### src/rtl/pc_fetch_pkg.sv
// Shared types and constants for the instruction fetch controller.
package pc_fetch_pkg;

    // Fetch FSM states.
    typedef enum logic [1:0] {
        StBoot,
        StFetch,
        StHold
    } fetchStateT;

    // Default first fetch address after reset.
    localparam logic [31:0] DefaultResetPc = 32'h0000_0000;

    // Instruction value held in IF/ID while it carries no real instruction.
    localparam logic [31:0] NopInstr = 32'h0000_0000;

endpackage

### src/rtl/ifid_reg.sv
// IF/ID pipeline register: instruction, its PC, PC+4 and a valid flag.
// Clear wins over load; with neither asserted the contents hold.
module ifid_reg
    import pc_fetch_pkg::*;
(
    input  logic        Clk,
    input  logic        Rst_n,
    input  logic        load,
    input  logic        clear,
    input  logic [31:0] instrIn,
    input  logic [31:0] pcIn,
    output logic [31:0] instrOut,
    output logic [31:0] pcOut,
    output logic [31:0] pcPlus4Out,
    output logic        validOut
);

    // Capture a new instruction, drop validity, or hold.
    always_ff @(posedge Clk or negedge Rst_n) begin
        if (!Rst_n) begin
            instrOut   <= NopInstr;
            pcOut      <= 32'h0;
            pcPlus4Out <= 32'h0;
            validOut   <= 1'b0;
        end else if (clear) begin
            validOut <= 1'b0;
        end else if (load) begin
            instrOut   <= instrIn;
            pcOut      <= pcIn;
            pcPlus4Out <= pcIn + 32'd4;
            validOut   <= 1'b1;
        end
    end

endmodule

### src/rtl/pc_fetch_ctrl.sv
// Instruction fetch controller: PC, fetch FSM, one-entry stall buffer
// and the IF/ID register. Taken branches redirect the PC and flush.
module pc_fetch_ctrl
    import pc_fetch_pkg::*;
#(
    parameter logic [31:0] RESET_PC = DefaultResetPc
) (
    input  logic        Clk,
    input  logic        Rst_n,
    input  logic [31:0] BranchTarget,
    input  logic        Branch,
    input  logic        AluZero,
    input  logic        Stall,
    output logic        FetchReq,
    output logic [31:0] FetchAddr,
    input  logic        FetchAck,
    input  logic [31:0] InstrIn,
    output logic [31:0] IfIdInstr,
    output logic [31:0] IfIdPc,
    output logic [31:0] IfIdPcPlus4,
    output logic        IfIdValid,
    output logic        Flush
);

    // PC stays word aligned even if the parameter is not.
    localparam logic [31:0] ResetPcAligned = RESET_PC & 32'hFFFF_FFFC;

    fetchStateT  state;
    logic [31:0] pc;
    logic [31:0] bufInstr;
    logic [31:0] bufPc;
    logic        bufValid;
    logic        flushQ;
    logic        fetchReqQ;

    logic        taken;
    logic        ifidLoad;
    logic        ifidClear;
    logic [31:0] ifidInstrIn;
    logic [31:0] ifidPcIn;

    // A taken branch is ignored while booting.
    assign taken = Branch & AluZero & (state != StBoot);

    assign FetchReq  = fetchReqQ;
    assign FetchAddr = pc;
    assign Flush     = flushQ;

    // IF/ID load/clear decode; the hold buffer feeds IF/ID on leaving HOLD.
    always_comb begin
        ifidLoad    = 1'b0;
        ifidClear   = 1'b0;
        ifidInstrIn = InstrIn;
        ifidPcIn    = pc;
        if (taken) begin
            ifidClear = 1'b1;
        end else begin
            case (state)
                StFetch: begin
                    if (FetchAck && !Stall) begin
                        ifidLoad = 1'b1;
                    end else if (!FetchAck && !Stall) begin
                        ifidClear = 1'b1;
                    end
                end
                StHold: begin
                    if (!Stall && bufValid) begin
                        ifidLoad    = 1'b1;
                        ifidInstrIn = bufInstr;
                        ifidPcIn    = bufPc;
                    end
                end
                default: ;
            endcase
        end
    end

    // Fetch FSM with PC, hold buffer and registered FetchReq/Flush.
    always_ff @(posedge Clk or negedge Rst_n) begin
        if (!Rst_n) begin
            state     <= StBoot;
            pc        <= ResetPcAligned;
            bufInstr  <= NopInstr;
            bufPc     <= 32'h0;
            bufValid  <= 1'b0;
            flushQ    <= 1'b0;
            fetchReqQ <= 1'b0;
        end else begin
            flushQ <= 1'b0;
            if (taken) begin
                pc        <= BranchTarget & 32'hFFFF_FFFC;
                bufValid  <= 1'b0;
                flushQ    <= 1'b1;
                state     <= StFetch;
                fetchReqQ <= 1'b1;
            end else begin
                case (state)
                    StBoot: begin
                        state     <= StFetch;
                        fetchReqQ <= 1'b1;
                    end
                    StFetch: begin
                        if (FetchAck) begin
                            pc <= pc + 32'd4;
                            if (Stall) begin
                                bufInstr  <= InstrIn;
                                bufPc     <= pc;
                                bufValid  <= 1'b1;
                                state     <= StHold;
                                fetchReqQ <= 1'b0;
                            end
                        end
                    end
                    StHold: begin
                        if (!Stall) begin
                            bufValid  <= 1'b0;
                            state     <= StFetch;
                            fetchReqQ <= 1'b1;
                        end
                    end
                    default: begin
                        state     <= StBoot;
                        fetchReqQ <= 1'b0;
                    end
                endcase
            end
        end
    end

    ifid_reg uIfId (
        .Clk        (Clk),
        .Rst_n      (Rst_n),
        .load       (ifidLoad),
        .clear      (ifidClear),
        .instrIn    (ifidInstrIn),
        .pcIn       (ifidPcIn),
        .instrOut   (IfIdInstr),
        .pcOut      (IfIdPc),
        .pcPlus4Out (IfIdPcPlus4),
        .validOut   (IfIdValid)
    );

endmodule

### config.mk
export PLATFORM = asap7
export DESIGN_NAME = pc_fetch_ctrl
export DESIGN_NICKNAME = d
export VERILOG_FILES = /design/src/rtl/pc_fetch_pkg.sv /design/src/rtl/ifid_reg.sv /design/src/rtl/pc_fetch_ctrl.sv
export SDC_FILE = /design/constraint.sdc
export NUM_CORES = 1
export LEC_CHECK = 0
export ABC_AREA = 0
export BUFFER_PORTS_ARGS = -buffer_cell BUFx4_ASAP7_75t_R
export CORE_MARGIN = 1
export CORE_UTILIZATION = 52
export CORNER = TC
export DETAILED_ROUTE_END_ITERATION = 6
export HOLD_SLACK_MARGIN = 10.0
export PLACE_DENSITY = 0.76
export SLEW_MARGIN = 20
export SYNTH_ARGS = -nofsm -noshare
export SYNTH_HDL_FRONTEND = slang
export SYNTH_SLANG_ARGS = --single-unit
### constraint.sdc
# times in ps, capacitances in fF
create_clock -name Clk -period 370 [get_ports Clk]
set_input_delay 0 -clock Clk [delete_from_list [all_inputs] [get_ports Clk]]
set_output_delay 0 -clock Clk [all_outputs]
set_load 1 [all_outputs]
==> results of run 1 <==
[synth_stat cells]
library cell    n
AOI211x1        3
BUFx2          79
OR3x1          27
XNOR2x2        12
AND4x1         19
OA21x2         67
OR4x1          26
BUFx3           1
OAI21x1        19
NAND2x1        93
OA211x2        40
XOR2x2          1
AO21x1        112
AND3x1         19
AOI221x1        3
NAND3x1         1
OR2x2          14
AOI21x1        63
OAI22x1         4
DFFASRHQNx1   189
NOR2x1         40
AND5x1          2
TIEHIx1         1
TIELOx1         1
AO211x2         1
NOR3x1          1
INVx1         140
BUFx6f          2
AO31x2          5
OR5x1          13
AND2x2         52
AO221x1         8
AOI22x1         1
OA31x2          4
AO22x1         12
AO32x1         13
AO222x2         1
AO22x2          1
[power breakdown]
part / internal [W] / switching [W]
logic: 0.000517 / 0.000372
registers: 0.000769 / 0.000128
clock network: 0.000230 / 0.000248
[worst max-delay path by stage]
stage,start,end,slack (ps),depth (start not counted)
2_1_floorplan,FetchAddr[4],FetchAddr[26],5,7
3_3_place_gp,FetchAddr[6],FetchAddr[24],21,7
3_5_place_dp,FetchAddr[6],FetchAddr[24],20,7
4_1_cts,FetchAddr[6],FetchAddr[28],7,7
5_1_grt,state[1],uIfId.pcPlus4Out[24],4,7
6_report,state[1],uIfId.instrOut[31],3,6
[logic make-up after synthesis]
group | after synthesis | share of synthesized area
AOI/OAI and AO/OA | 357 | 0.2574
and+or+nand+nor | 307 | 0.1827
buffers and inverters | 222 | 0.07975
DFF | 189 | 0.4660
xor gates and xnor gates | 13 | 0.01356
other | 2 | 0.0005689
[area by class of cell]
cell class              count  share of cell area
inverters                 140             0.02876
repair buffers            551              0.2246
multi-input cells         677              0.3282
flip-flops and latches    189              0.3365
clock inverters            12            0.007053
tie cells                 195             0.04006
well taps                 126             0.01726
clock buffers              19             0.01760
[worst min-delay path: cells and delay by family]
| kind | cells | cell delay (ps) |
|---|---|---|
| AO/OA/AOI/OAI | 2 | 43 |
| buffers and inverters | 4 | 74 |
[repair_timing]
action / 4_1_cts / 5_1_grt
hold buffers: 295 / 3
hold endpoints to repair: 288 / 3
setup endpoints to repair: 0 / 11
[flip-flops by register name, summed over array words and instances, names as in the netlist]
register / cells
uIfId.instrOut: 32
bufInstr: 32
Flush: 1
bufPc: 30
uIfId.pcOut: 30
FetchAddr: 30
uIfId.pcPlus4Out: 30
uIfId.validOut: 1
bufValid: 1
state: 1
FetchReq: 1
[stage by stage]
step / hold WS, ps / std cells / setup slack [ps] / utilization / total power, W
2_1_floorplan: -21.16 / 1283 / 4.735 / - / 0.001380
3_3_place_gp: 15.09 / 1580 / 21.26 / 0.6379 / 0.001695
3_5_place_dp: 15.46 / 1580 / 19.94 / 0.6379 / 0.001705
4_1_cts: 10.00 / 1906 / 7.137 / 0.7302 / 0.002258
5_1_grt: 10.07 / 1909 / 4.188 / 0.7313 / 0.002333
6_report: 14.25 / 1909 / 2.990 / 0.7313 / 0.002264
[layout by cell type, fill, tap and decap left out, drive strengths merged, types with 14 or more instances in the layout]
| cell | count |
|---|---|
| AND3 | 19 |
| OA211 | 40 |
| OR2 | 14 |
| OA21 | 67 |
| TIEHI | 189 |
| OAI21 | 19 |
| AO21 | 112 |
| NOR2 | 40 |
| AOI21 | 63 |
| BUF | 570 |
| DFFASRHQN | 189 |
| INV | 151 |
| NAND2 | 93 |
| OR3 | 27 |
| AND2 | 52 |
| AND4 | 19 |
| OR4 | 26 |
[metal layers]
layer	vias to the layer above	wire length (µm)	GRT usage
M1	4886	-	-
M2	7265	1335	0.2976
M5	0	89	0.02412
M4	110	494	0.03619
M3	1022	1979	0.2690
M7	-	0	0
M6	0	0	0
==> summary.txt, run 1 <==
Worst setup path
  • R2R Setup Slk: ~3.0 ps
  • Setup CP Type: register to register
  • Startpoint types: register
  • CP arrival: 433 ps
  • Max stage delay cell, worst path: DFFASRHQNx1
  • Reg2Reg Depth: 6
  • Cell Chain, Critical Path: AO211x2 > OR3x2 > BUFx6f > BUFx6f > OA211x2 > AOI21x1
  • Crit path max-delay family: compound AO/OA/AOI/OAI gates
  • Critical path fanouts, max: between 60 and 70
  • Max incr delay on CP: 72 ps
  • CP required: 436 ps
  • R2r endpoint: uIfId.instrOut[31]
  • Endpoint class of the critical path: register
  • Worst path bufs/invs: 2
  • Most frequent CP cell: BUFx6f
  • Worst r2r src: state[1]

GRT
  • GRT Total Usage: 0.1282
  • Largest net degree at the start of global routing: 73
  • GRT overflow: 0
  • Vias in the first global route: 12120
  • Global-route wire length before repair: 6137 µm

Synth
  • Yosys cell types: 38
  • Synthesized area: ~150 µm²
  • Sequential area share after synthesis: 0.4660
  • Gate Count Post-Synth: 1090
  • Synth warn: 1
  • Syn_area_per_cell: 0.1411 µm²
  • Synth area leaders: DFFASRHQNx1, AO21x1, NAND2x1, AOI21x1, OA21x2
  • Top cell type's share of synthesized area: 0.4660
  • Area leader, netlist: DFFASRHQNx1
  • Yosys reg bits: 189

Cells and area
  • Fillers: 1444
  • Footprint of the multi-input gates: 69.88 µm²
  • Antenna diodes: 0
  • Register area: 71.65 µm²
  • Area growth, synth to finish: 38.48%
  • Share of cells above drive strength 1: 0.4397
  • Post-route design area: 212.9 µm²
  • Final Net Count: 1841

Route
  • Wire per inst: roughly 2.0 µm
  • Router iterations before antenna repair: 4
  • DRC: 0
  • Drt initial violations: 336
  • Vias/cell: 6.958
  • Antenna viol nets, final: 0
  • Detailed Route WL: around 4000 µm
  • Via count: 13280

Clocking
  • Clk slew on worst S/H paths: 20 ps
  • Post CTS Setup Buffer Count: 0
  • Root Buffer: BUFx4
  • Clk sink count: 189
  • Cts bufs inserted: 17
  • Worst-case clock buffer depth: 2
  • CTS H-tree depth: 4
  • Clk Latency, worst-skew pair: between 80 and 90 ps
  • CTS tree: built

STA
  • Final Max Tran Viols: 0
  • Final Hold Fails: 0
  • Slew headroom: 0.3290
  • Tightest Pin Transition: about 210 ps
  • Worst Clk Skew: 6.933 ps
  • RSZ-0062 raised after global routing: false
  • Final min period: 367.0 ps
  • Ratio of final minimum period to clock period: 0.9919
  • Setup TNS: 0 ps
  • Final setup violation count: 0
  • Fmax: 2725 MHz

Place
  • Final GP Congestion: around 0.57
  • Placed Area: between 150 and 200 µm²
  • Hpwl dp: 2658 µm
  • Port Buffers: 192

Worst hold path
  • HP Start: BranchTarget[26]
  • Hold Crit Endpoint: FetchAddr[26]
  • Hold WC Path Type: input pin to register
  • Hold path depth: 6

Flow run
  • Max cap viols: 0

Floorplan
  • # rows: 63
  • Starting Density: 0.5281
  • Top-Level Pins: roughly 200
  • Die Ht: 19.20 µm
  • Area of the die: 368.4 µm²
  • Core Region: 291.2 µm²
  • Die width: 19.20 µm

Power
  • PD cells: 10630 mW/mm²
  • Max IR drop VDD: 0.004805 V
  • Pleak: ~160 nW

Status
  • Status: complete, no violations
(Power assumes the default switching activity.)
==> run 2, diff against run 1 <==
Settings changed: ABC_AREA 0 to 1, CORE_UTILIZATION 52 to 53.
==> summary.txt, run 2 <==
Status
  • Status: finished with violations
  • Failing checks: negative setup slack

Worst setup path
  • Startpoint types: register
  • Setup CP Type: register to register
  • Endpoint class of the critical path: register
  • Critical path fanouts, max: 8 (-88%)
  • CP required: 436 ps (about the same)
  • CP arrival: 436 ps (+3 ps)

Power
  • Pleak: 177.8 nW (+9.2%)
  • PD cells: 15050 mW/mm² (+42%)
  • Max IR drop VDD: 0.004598 V (-4.3%)
  • Power Total: 0.003502 W (+55%)
  • Power share of the sequential group: 0.345 (-0.051)
  • Net Sw Power: 0.001342 W (+79%)
  • Cell internal pwr: 0.002160 W (+42%)
  • Combinational share of power: 0.514 (+0.121)
  • Net Sw Frac: 0.3832 (+0.05274)
  • Clock share of power: 0.141 (-0.070)

STA
  • Worst Clk Skew: 9.108 ps (+2.175 ps)
  • Final Hold Fails: 0 (unchanged)
  • Final setup violation count: 1 (+1)
  • Hold slack: 15.41 ps (+1.152 ps)
  • Final Max Tran Viols: 0 (unchanged)
  • Final min period: 370.2 ps (+3.206 ps)
  • RSZ-0062 raised after global routing: true
  • Slew headroom: 0.2357 (-0.09332)
  • Tightest Pin Transition: 244.6 ps (+29.86 ps)
  • Fmax: 2701 MHz (-0.87%)
  • Setup WS post-layout: -0.2164 ps (-3.206 ps)
  • Ratio of final minimum period to clock period: 1.001 (+0.008665)

Floorplan
  • Area of the die: 388.9 µm² (+5.5%)
  • Die width: 19.72 µm (+2.7%)
  • Die Ht: 19.72 µm (+2.7%)
  • Starting Density: 0.5371 (+0.008984)
  • Core Region: 309.9 µm² (+6.4%)
  • # rows: 65 (+3.2%)
  • Top-Level Pins: 201 (unchanged)

GRT
  • Vias in the first global route: 12530 (+3.4%)
  • GRT overflow: 0 (unchanged)
  • Largest net degree at the start of global routing: 83 (+14%)
  • GRT Total Usage: 0.1230 (-0.005194)
  • Global-route wire length before repair: 6221 µm (+1.4%)

Clocking
  • Clk sink count: 189 (unchanged)
  • Worst-case clock buffer depth: 2 (unchanged)
  • Root Buffer: BUFx4
  • Clk Latency, worst-skew pair: 90 ps (+3 ps)
  • CTS H-tree depth: 4 (unchanged)
  • Cts bufs inserted: 17 (unchanged)
  • CTS tree: built
  • Clk slew on worst S/H paths: 21 ps (about the same)

Cells and area
  • Antenna diodes: 0 (unchanged)
  • Footprint of the multi-input gates: 82.58 µm² (+18%)
  • Final Net Count: 2023 (+9.9%)
  • Fillers: 1434 (-0.69%)
  • Commonest non-fill, non-tap cells in the layout: BUFx2, NOR2x1, BUFx4, DFFASRHQNx1, TIEHIx1
  • Commonest non-fill, non-tap cell in the layout: BUFx2
  • Register area: 71.65 µm² (unchanged)
  • Post-route design area: 232.7 µm² (+9.3%)
  • Area growth, synth to finish: 39.82%
  • Fin util: 0.7509 (+0.01962)
  • Largest regs: bufInstr: 32 flops, uIfId.instrOut: 32 flops
  • Share of cells above drive strength 1: 0.4064 (-0.03330)

Synth
  • Syn_area_per_cell: 0.1360 µm² (-3.6%)
  • Sequential area share after synthesis: 0.4305 (-0.03547)
  • Async SR Flop Fraction: 1.000 (unchanged)
  • Top cell type's share of synthesized area: 0.4305 (-0.03547)
  • Top FF cell, synth: DFFASRHQNx1
  • Gate Count Post-Synth: 1224 (+12%)
  • Area leader, netlist: DFFASRHQNx1
  • Yosys cell types: 40 (+5.3%)
  • Synthesized area: 166.4 µm² (+8.2%)
  • Synth area leaders: DFFASRHQNx1, NOR2x1, AO21x1, NAND2x1, INVx1
  • Top cells by count, synth: NOR2x1, DFFASRHQNx1, AO21x1, INVx1, NAND2x1
  • Most used standard cell by instance count after synthesis: NOR2x1
  • Yosys reg bits: 189 (unchanged)
  • Synth warn: 1 (unchanged)

Place
  • Place WS: -1.426 ps (-21.36 ps)
  • Placed Area: 199.0 µm² (+7.1%)
  • Hpwl dp: 2724 µm (+2.5%)
  • Port Buffers: 192 (unchanged)
  • Final GP Congestion: 0.5796 (+0.99%)

Route
  • Drt initial violations: 335 (-0.30%)
  • Wire per inst: 1.877 µm (-8.1%)
  • Router iterations before antenna repair: 4 (unchanged)
  • Antenna viol nets, final: 0 (unchanged)
  • DRC: 0 (unchanged)
  • Vias/cell: 6.489 (-6.7%)
  • Detailed Route WL: 3934 µm (+0.92%)
  • Via count: 13600 (+2.4%)

Flow run
  • Max cap viols: 0 (unchanged)

Worst hold path
  • Hold WC Path Type: input pin to register
run 2: cell types whose count changed in the layout (fill, tap and decap cells not counted), sizes merged, moves of 20 or more:
| cell | before | now |
|---|---|---|
| XOR2 | 1 | 21 |
| NOR2 | 40 | 238 |
| AO21 | 112 | 165 |
| BUF | 570 | 609 |
| OR4 | 26 | 5 |
| NAND2 | 93 | 114 |
| AND2 | 52 | 29 |
| OA21 | 67 | 12 |
| OAI21 | 19 | 46 |
run 2: critical path, stage by stage, from the launching register on:
cell and delay, ps:
DFFASRHQNx1 73, NOR2x2 27, INVx3 16, NOR2x2 22
BUFx6f 27, AOI21x1 13, NOR2x1 20, NOR2x1 17
NAND2x1 22, NOR2x2 19, NAND2x2 26, INVx2 17
NAND2x2 15, OAI21x1 13, NOR2x1 13
run 2: final cells by class:
| class | instances | share of cell area |
|---|---|---|
| tap | 130 | 0.01629 |
| clock buffer | 18 | 0.01523 |
| inverter | 159 | 0.03102 |
| tie | 195 | 0.03665 |
| multi-input combinational | 800 | 0.3549 |
| clock inverter | 14 | 0.01416 |
| timing repair buffer | 591 | 0.2239 |
| sequential | 189 | 0.3079 |
run 2: worst paths after layout:
kind                       cells past startpoint  slack, ps              endpoint       startpoint
min in group asynchronous                      7         19             bufPc[29]            Rst_n
max in group asynchronous                      7        250             bufPc[11]            Rst_n
min reg2reg                                    1         57       uIfId.pcOut[20]  uIfId.pcOut[20]
max                                           14       -0.2  uIfId.pcPlus4Out[19]         bufValid
min                                            6         15          FetchAddr[3]  BranchTarget[3]
max reg2reg                                   14       -0.2  uIfId.pcPlus4Out[19]         bufValid
run 2: what timing repair did:
action	4_1_cts	5_1_grt
pin swaps	0	43
hold buffers	306	1
hold endpoints to repair	265	1
cloned	0	3
setup endpoints to repair	8	26
setup buffers	2	26
run 2: per-stage QoR:
stage | instances | TNS, ps
floorplan | 1417 | -1.155
global placement | 1726 | 0
detailed placement | 1726 | -1.426
CTS | 2066 | -1.537
global route | 2096 | -73.40
finish | 2096 | -0.2164
run 2: kinds of logic (layout without fill, tap and decap cells):
group,after synthesis,in the layout,synth area share
other,2,195,0.0005256
DFF,189,189,0.4305
AOI/OAI and AO/OA,344,344,0.2147
xor gates and xnor gates,21,21,0.02067
buffers and inverters,234,782,0.08235
and+or+nand+nor,434,435,0.2512
run 2: power by group through the flow:
stage,registers [W],logic (W),clock network [W]
floorplan,0.00118,0.00106,0
detailed placement,0.00122,0.00158,0
finish,0.00121,0.00180,0.000494
global route,0.00122,0.00188,0.000516
CTS,0.00120,0.00174,0.000498
global placement,0.00122,0.00156,0
run 2: per-layer routing:
| metal | vias to the layer above | wire length (µm) | track usage |
|---|---|---|---|
| M1 | 5212 | - | - |
| M2 | 7376 | 1406 | 0.2840 |
| M3 | 898 | 2002 | 0.2604 |
| M4 | 113 | 422 | 0.03215 |
| M5 | 2 | 99 | 0.02284 |
| M6 | 0 | 3 | 0 |
| M7 | - | 0 | 0 |
==> run 3, diff against run 2 <==
Settings changed: BUFFER_PORTS_ARGS -buffer_cell BUFx4_ASAP7_75t_R to -buffer_cell BUFx2_ASAP7_75t_R.
==> summary.txt, run 3 (synthesized netlist as in run 2, its figures left out) <==
Status
  • Status: complete, no violations

Place
  • Final GP Congestion: 0.5612 (-3.2%)
  • Hpwl dp: 2712 µm (-0.44%)
  • Port Buffers: 192 (unchanged)
  • Place WS: 1.005 ps (+2.431 ps)
  • Placed cells: 1765 (+2.3%)

Route
  • DRC: 0 (unchanged)
  • Via count: 13630 (+0.22%)
  • Antenna viol nets, final: 0 (unchanged)
  • Detailed Route WL: 3835 µm (-2.5%)
  • Vias/cell: 6.457 (-0.49%)
  • Drt initial violations: 274 (-18%)
  • Router iterations before antenna repair: 4 (unchanged)
  • Wire per inst: 1.817 µm (-3.2%)

Worst setup path
  • Cell Chain, Critical Path: BUFx3 > NOR2x2 > BUFx6f > AND4x2 > NOR2x2 > BUFx6f > NAND3x1 > NOR2x2 > NAND2x2 > INVx2 > NAND2x2 > OAI21x1 > NOR2x1
  • Max incr delay on CP: 68 ps (-5 ps)
  • Endpoint class of the critical path: register
  • CP arrival: 435 ps (about the same)
  • CP required: 436 ps (about the same)
  • Most frequent CP cell: NOR2x2
  • Max stage delay cell, worst path: DFFASRHQNx1
  • Critical path fanouts, max: 16 (+8)
  • Worst r2r src: state[1]
  • Setup CP Type: register to register
  • Startpoint types: register
  • R2r endpoint: uIfId.pcPlus4Out[19]
  • Reg2Reg Depth: 13 (-1)
  • R2R Setup Slk: 1 ps (about the same)

STA
  • Worst Clk Skew: 7.085 ps (-2.023 ps)
  • Setup WS post-layout: 1.182 ps (+1.398 ps)
  • RSZ-0062 raised after global routing: true
  • Fmax: 2711 MHz (+0.38%)
  • Hold slack: 15.04 ps (-0.3700 ps)
  • Final min period: 368.8 ps (-1.398 ps)
  • Final Max Tran Viols: 0 (unchanged)
  • Slew headroom: 0.3666 (+0.1309)
  • Tightest Pin Transition: 202.7 ps (-41.89 ps)
  • Ratio of final minimum period to clock period: 0.9968 (-0.003779)
  • Final setup violation count: 0 (-1)
  • Final Hold Fails: 0 (unchanged)

Floorplan
  • Core Region: 309.9 µm² (unchanged)
  • Starting Density: 0.5371 (unchanged)
  • Die width: 19.72 µm (unchanged)
  • Top-Level Pins: 201 (unchanged)
  • Die Ht: 19.72 µm (unchanged)
  • # rows: 65 (unchanged)
  • Area of the die: 388.9 µm² (unchanged)

Cells and area
  • Final Net Count: 2038 (+0.74%)
  • Largest regs: bufInstr: 32 flops, uIfId.instrOut: 32 flops
  • Area growth, synth to finish: 36.08%
  • Share of cells above drive strength 1: 0.4054 (-0.001058)
  • Commonest non-fill, non-tap cell in the layout: BUFx2
  • Footprint of the multi-input gates: 81.65 µm² (-1.1%)
  • Commonest non-fill, non-tap cells in the layout: BUFx2, NOR2x1, DFFASRHQNx1, TIEHIx1, AO21x1
  • Register area: 71.65 µm² (unchanged)
  • Fin util: 0.7308 (-0.02009)
  • Non-Filler Instances: 2111 (+0.72%)
  • Fillers: 1534 (+7.0%)
  • Antenna diodes: 0 (unchanged)

Flow run
  • Max cap viols: 0 (unchanged)

Power
  • PD cells: 14860 mW/mm² (-1.3%)
  • Net Sw Frac: 0.3887 (+0.005504)
  • Combinational share of power: 0.501 (-0.013)
  • Power share of the sequential group: 0.359 (+0.014)
  • Max IR drop VDD: 0.004743 V (+3.2%)
  • Pleak: 167.7 nW (-5.7%)
  • Clock share of power: 0.140 (about the same)
  • Net Sw Power: 0.001308 W (-2.5%)
  • Cell internal pwr: 0.002057 W (-4.8%)

Clocking
  • Cts bufs inserted: 17 (unchanged)
  • Clk slew on worst S/H paths: 20 ps (about the same)
  • Clk Latency, worst-skew pair: 88 ps (-3 ps)
  • CTS tree: built
  • CTS H-tree depth: 4 (unchanged)
  • Worst-case clock buffer depth: 2 (unchanged)
  • Root Buffer: BUFx4
  • Clk sink count: 189 (unchanged)

Worst hold path
  • Hold WC Path Type: input pin to register
  • HP Start: BranchTarget[30]
  • Hold Crit Endpoint: FetchAddr[30]
  • Hold path depth: 8 (+2)

GRT
  • Vias in the first global route: 12510 (-0.22%)
  • Largest net degree at the start of global routing: 76 (-8.4%)
  • GRT overflow: 0 (unchanged)
  • GRT Total Usage: 0.1207 (-0.002266)
  • Global-route wire length before repair: 6141 µm (-1.3%)
run 3: cell types whose count changed in the layout (fill, tap and decap cells not counted), moves of 3 or more:
cell | before | now
NAND2x2 | 17 | 12
CKINVDCx8 | 3 | 0
BUFx6f | 24 | 20
NAND2x1 | 97 | 102
BUFx3 | 65 | 85
NOR2x1 | 194 | 198
NOR2x2 | 44 | 39
BUFx10 | 16 | 19
BUFx2 | 306 | 498
BUFx4 | 192 | 2
run 3: worst max-delay path: cells and delay by family (launching register included):
kind	cells	cell delay, ps
buf+inv	4	93
compound gates	1	12
simple gates	8	168
flops	1	68
run 3: power by group through the flow:
stage,clock network [W],registers (W),logic (W)
after detailed placement,0,0.00122,0.00150
after global routing,0.000491,0.00122,0.00177
after global placement,0,0.00121,0.00148
after floorplan,0,0.00118,0.00106
after CTS,0.000475,0.00121,0.00166
final,0.000471,0.00121,0.00169
run 3: layout make-up:
class / count / share of cell area
Inverter: 159 / 0.03174
Clock inverter: 12 / 0.009335
Multi-Input combinational cell: 799 / 0.3605
Clock buffer: 20 / 0.01642
Sequential cell: 189 / 0.3164
Timing Repair Buffer: 607 / 0.2112
Tie cell: 195 / 0.03766
Tap cell: 130 / 0.01674
run 3: how the worst max path moves through the flow:
stage               startpoint                   end  slack, ps  cells past startpoint
CTS                   state[1]  uIfId.pcPlus4Out[23]          1                     13
floorplan             FetchReq  uIfId.pcPlus4Out[31]       -0.8                     13
detailed placement    FetchReq  uIfId.pcPlus4Out[17]          1                     12
global placement      FetchReq  uIfId.pcPlus4Out[13]          5                     11
global route          FetchReq  uIfId.pcPlus4Out[24]        -11                     13
finish                state[1]  uIfId.pcPlus4Out[19]          1                     13
run 3: through the flow:
stage | total power, W | area (µm²) | setup TNS, ps
2_1_floorplan | 0.002243 | 175.0 | -1.155
3_3_place_gp | 0.002697 | 196.9 | 0
3_5_place_dp | 0.002719 | 196.9 | 0
4_1_cts | 0.003345 | 225.1 | 0
5_1_grt | 0.003487 | 226.5 | -77.48
6_report | 0.003365 | 226.5 | 0
run 3: metal layers:
layer	share of wire	routed length [µm]	up-vias	global-route usage
M1	-	-	5243	-
M2	0.36	1363	7352	0.2847
M3	0.50	1934	925	0.2536
M4	0.12	447	109	0.02882
M5	0.023	89	2	0.02147
M6	0	0	0	0
M7	0	0	-	0
run 3: what timing repair did:
item	4_1_cts	5_1_grt
setup buffers	0	9
hold endpoints to repair	315	0
endpoints found under the setup margin	4	25
pin swaps	0	17
resized for setup	2	11
hold buffers	305	0
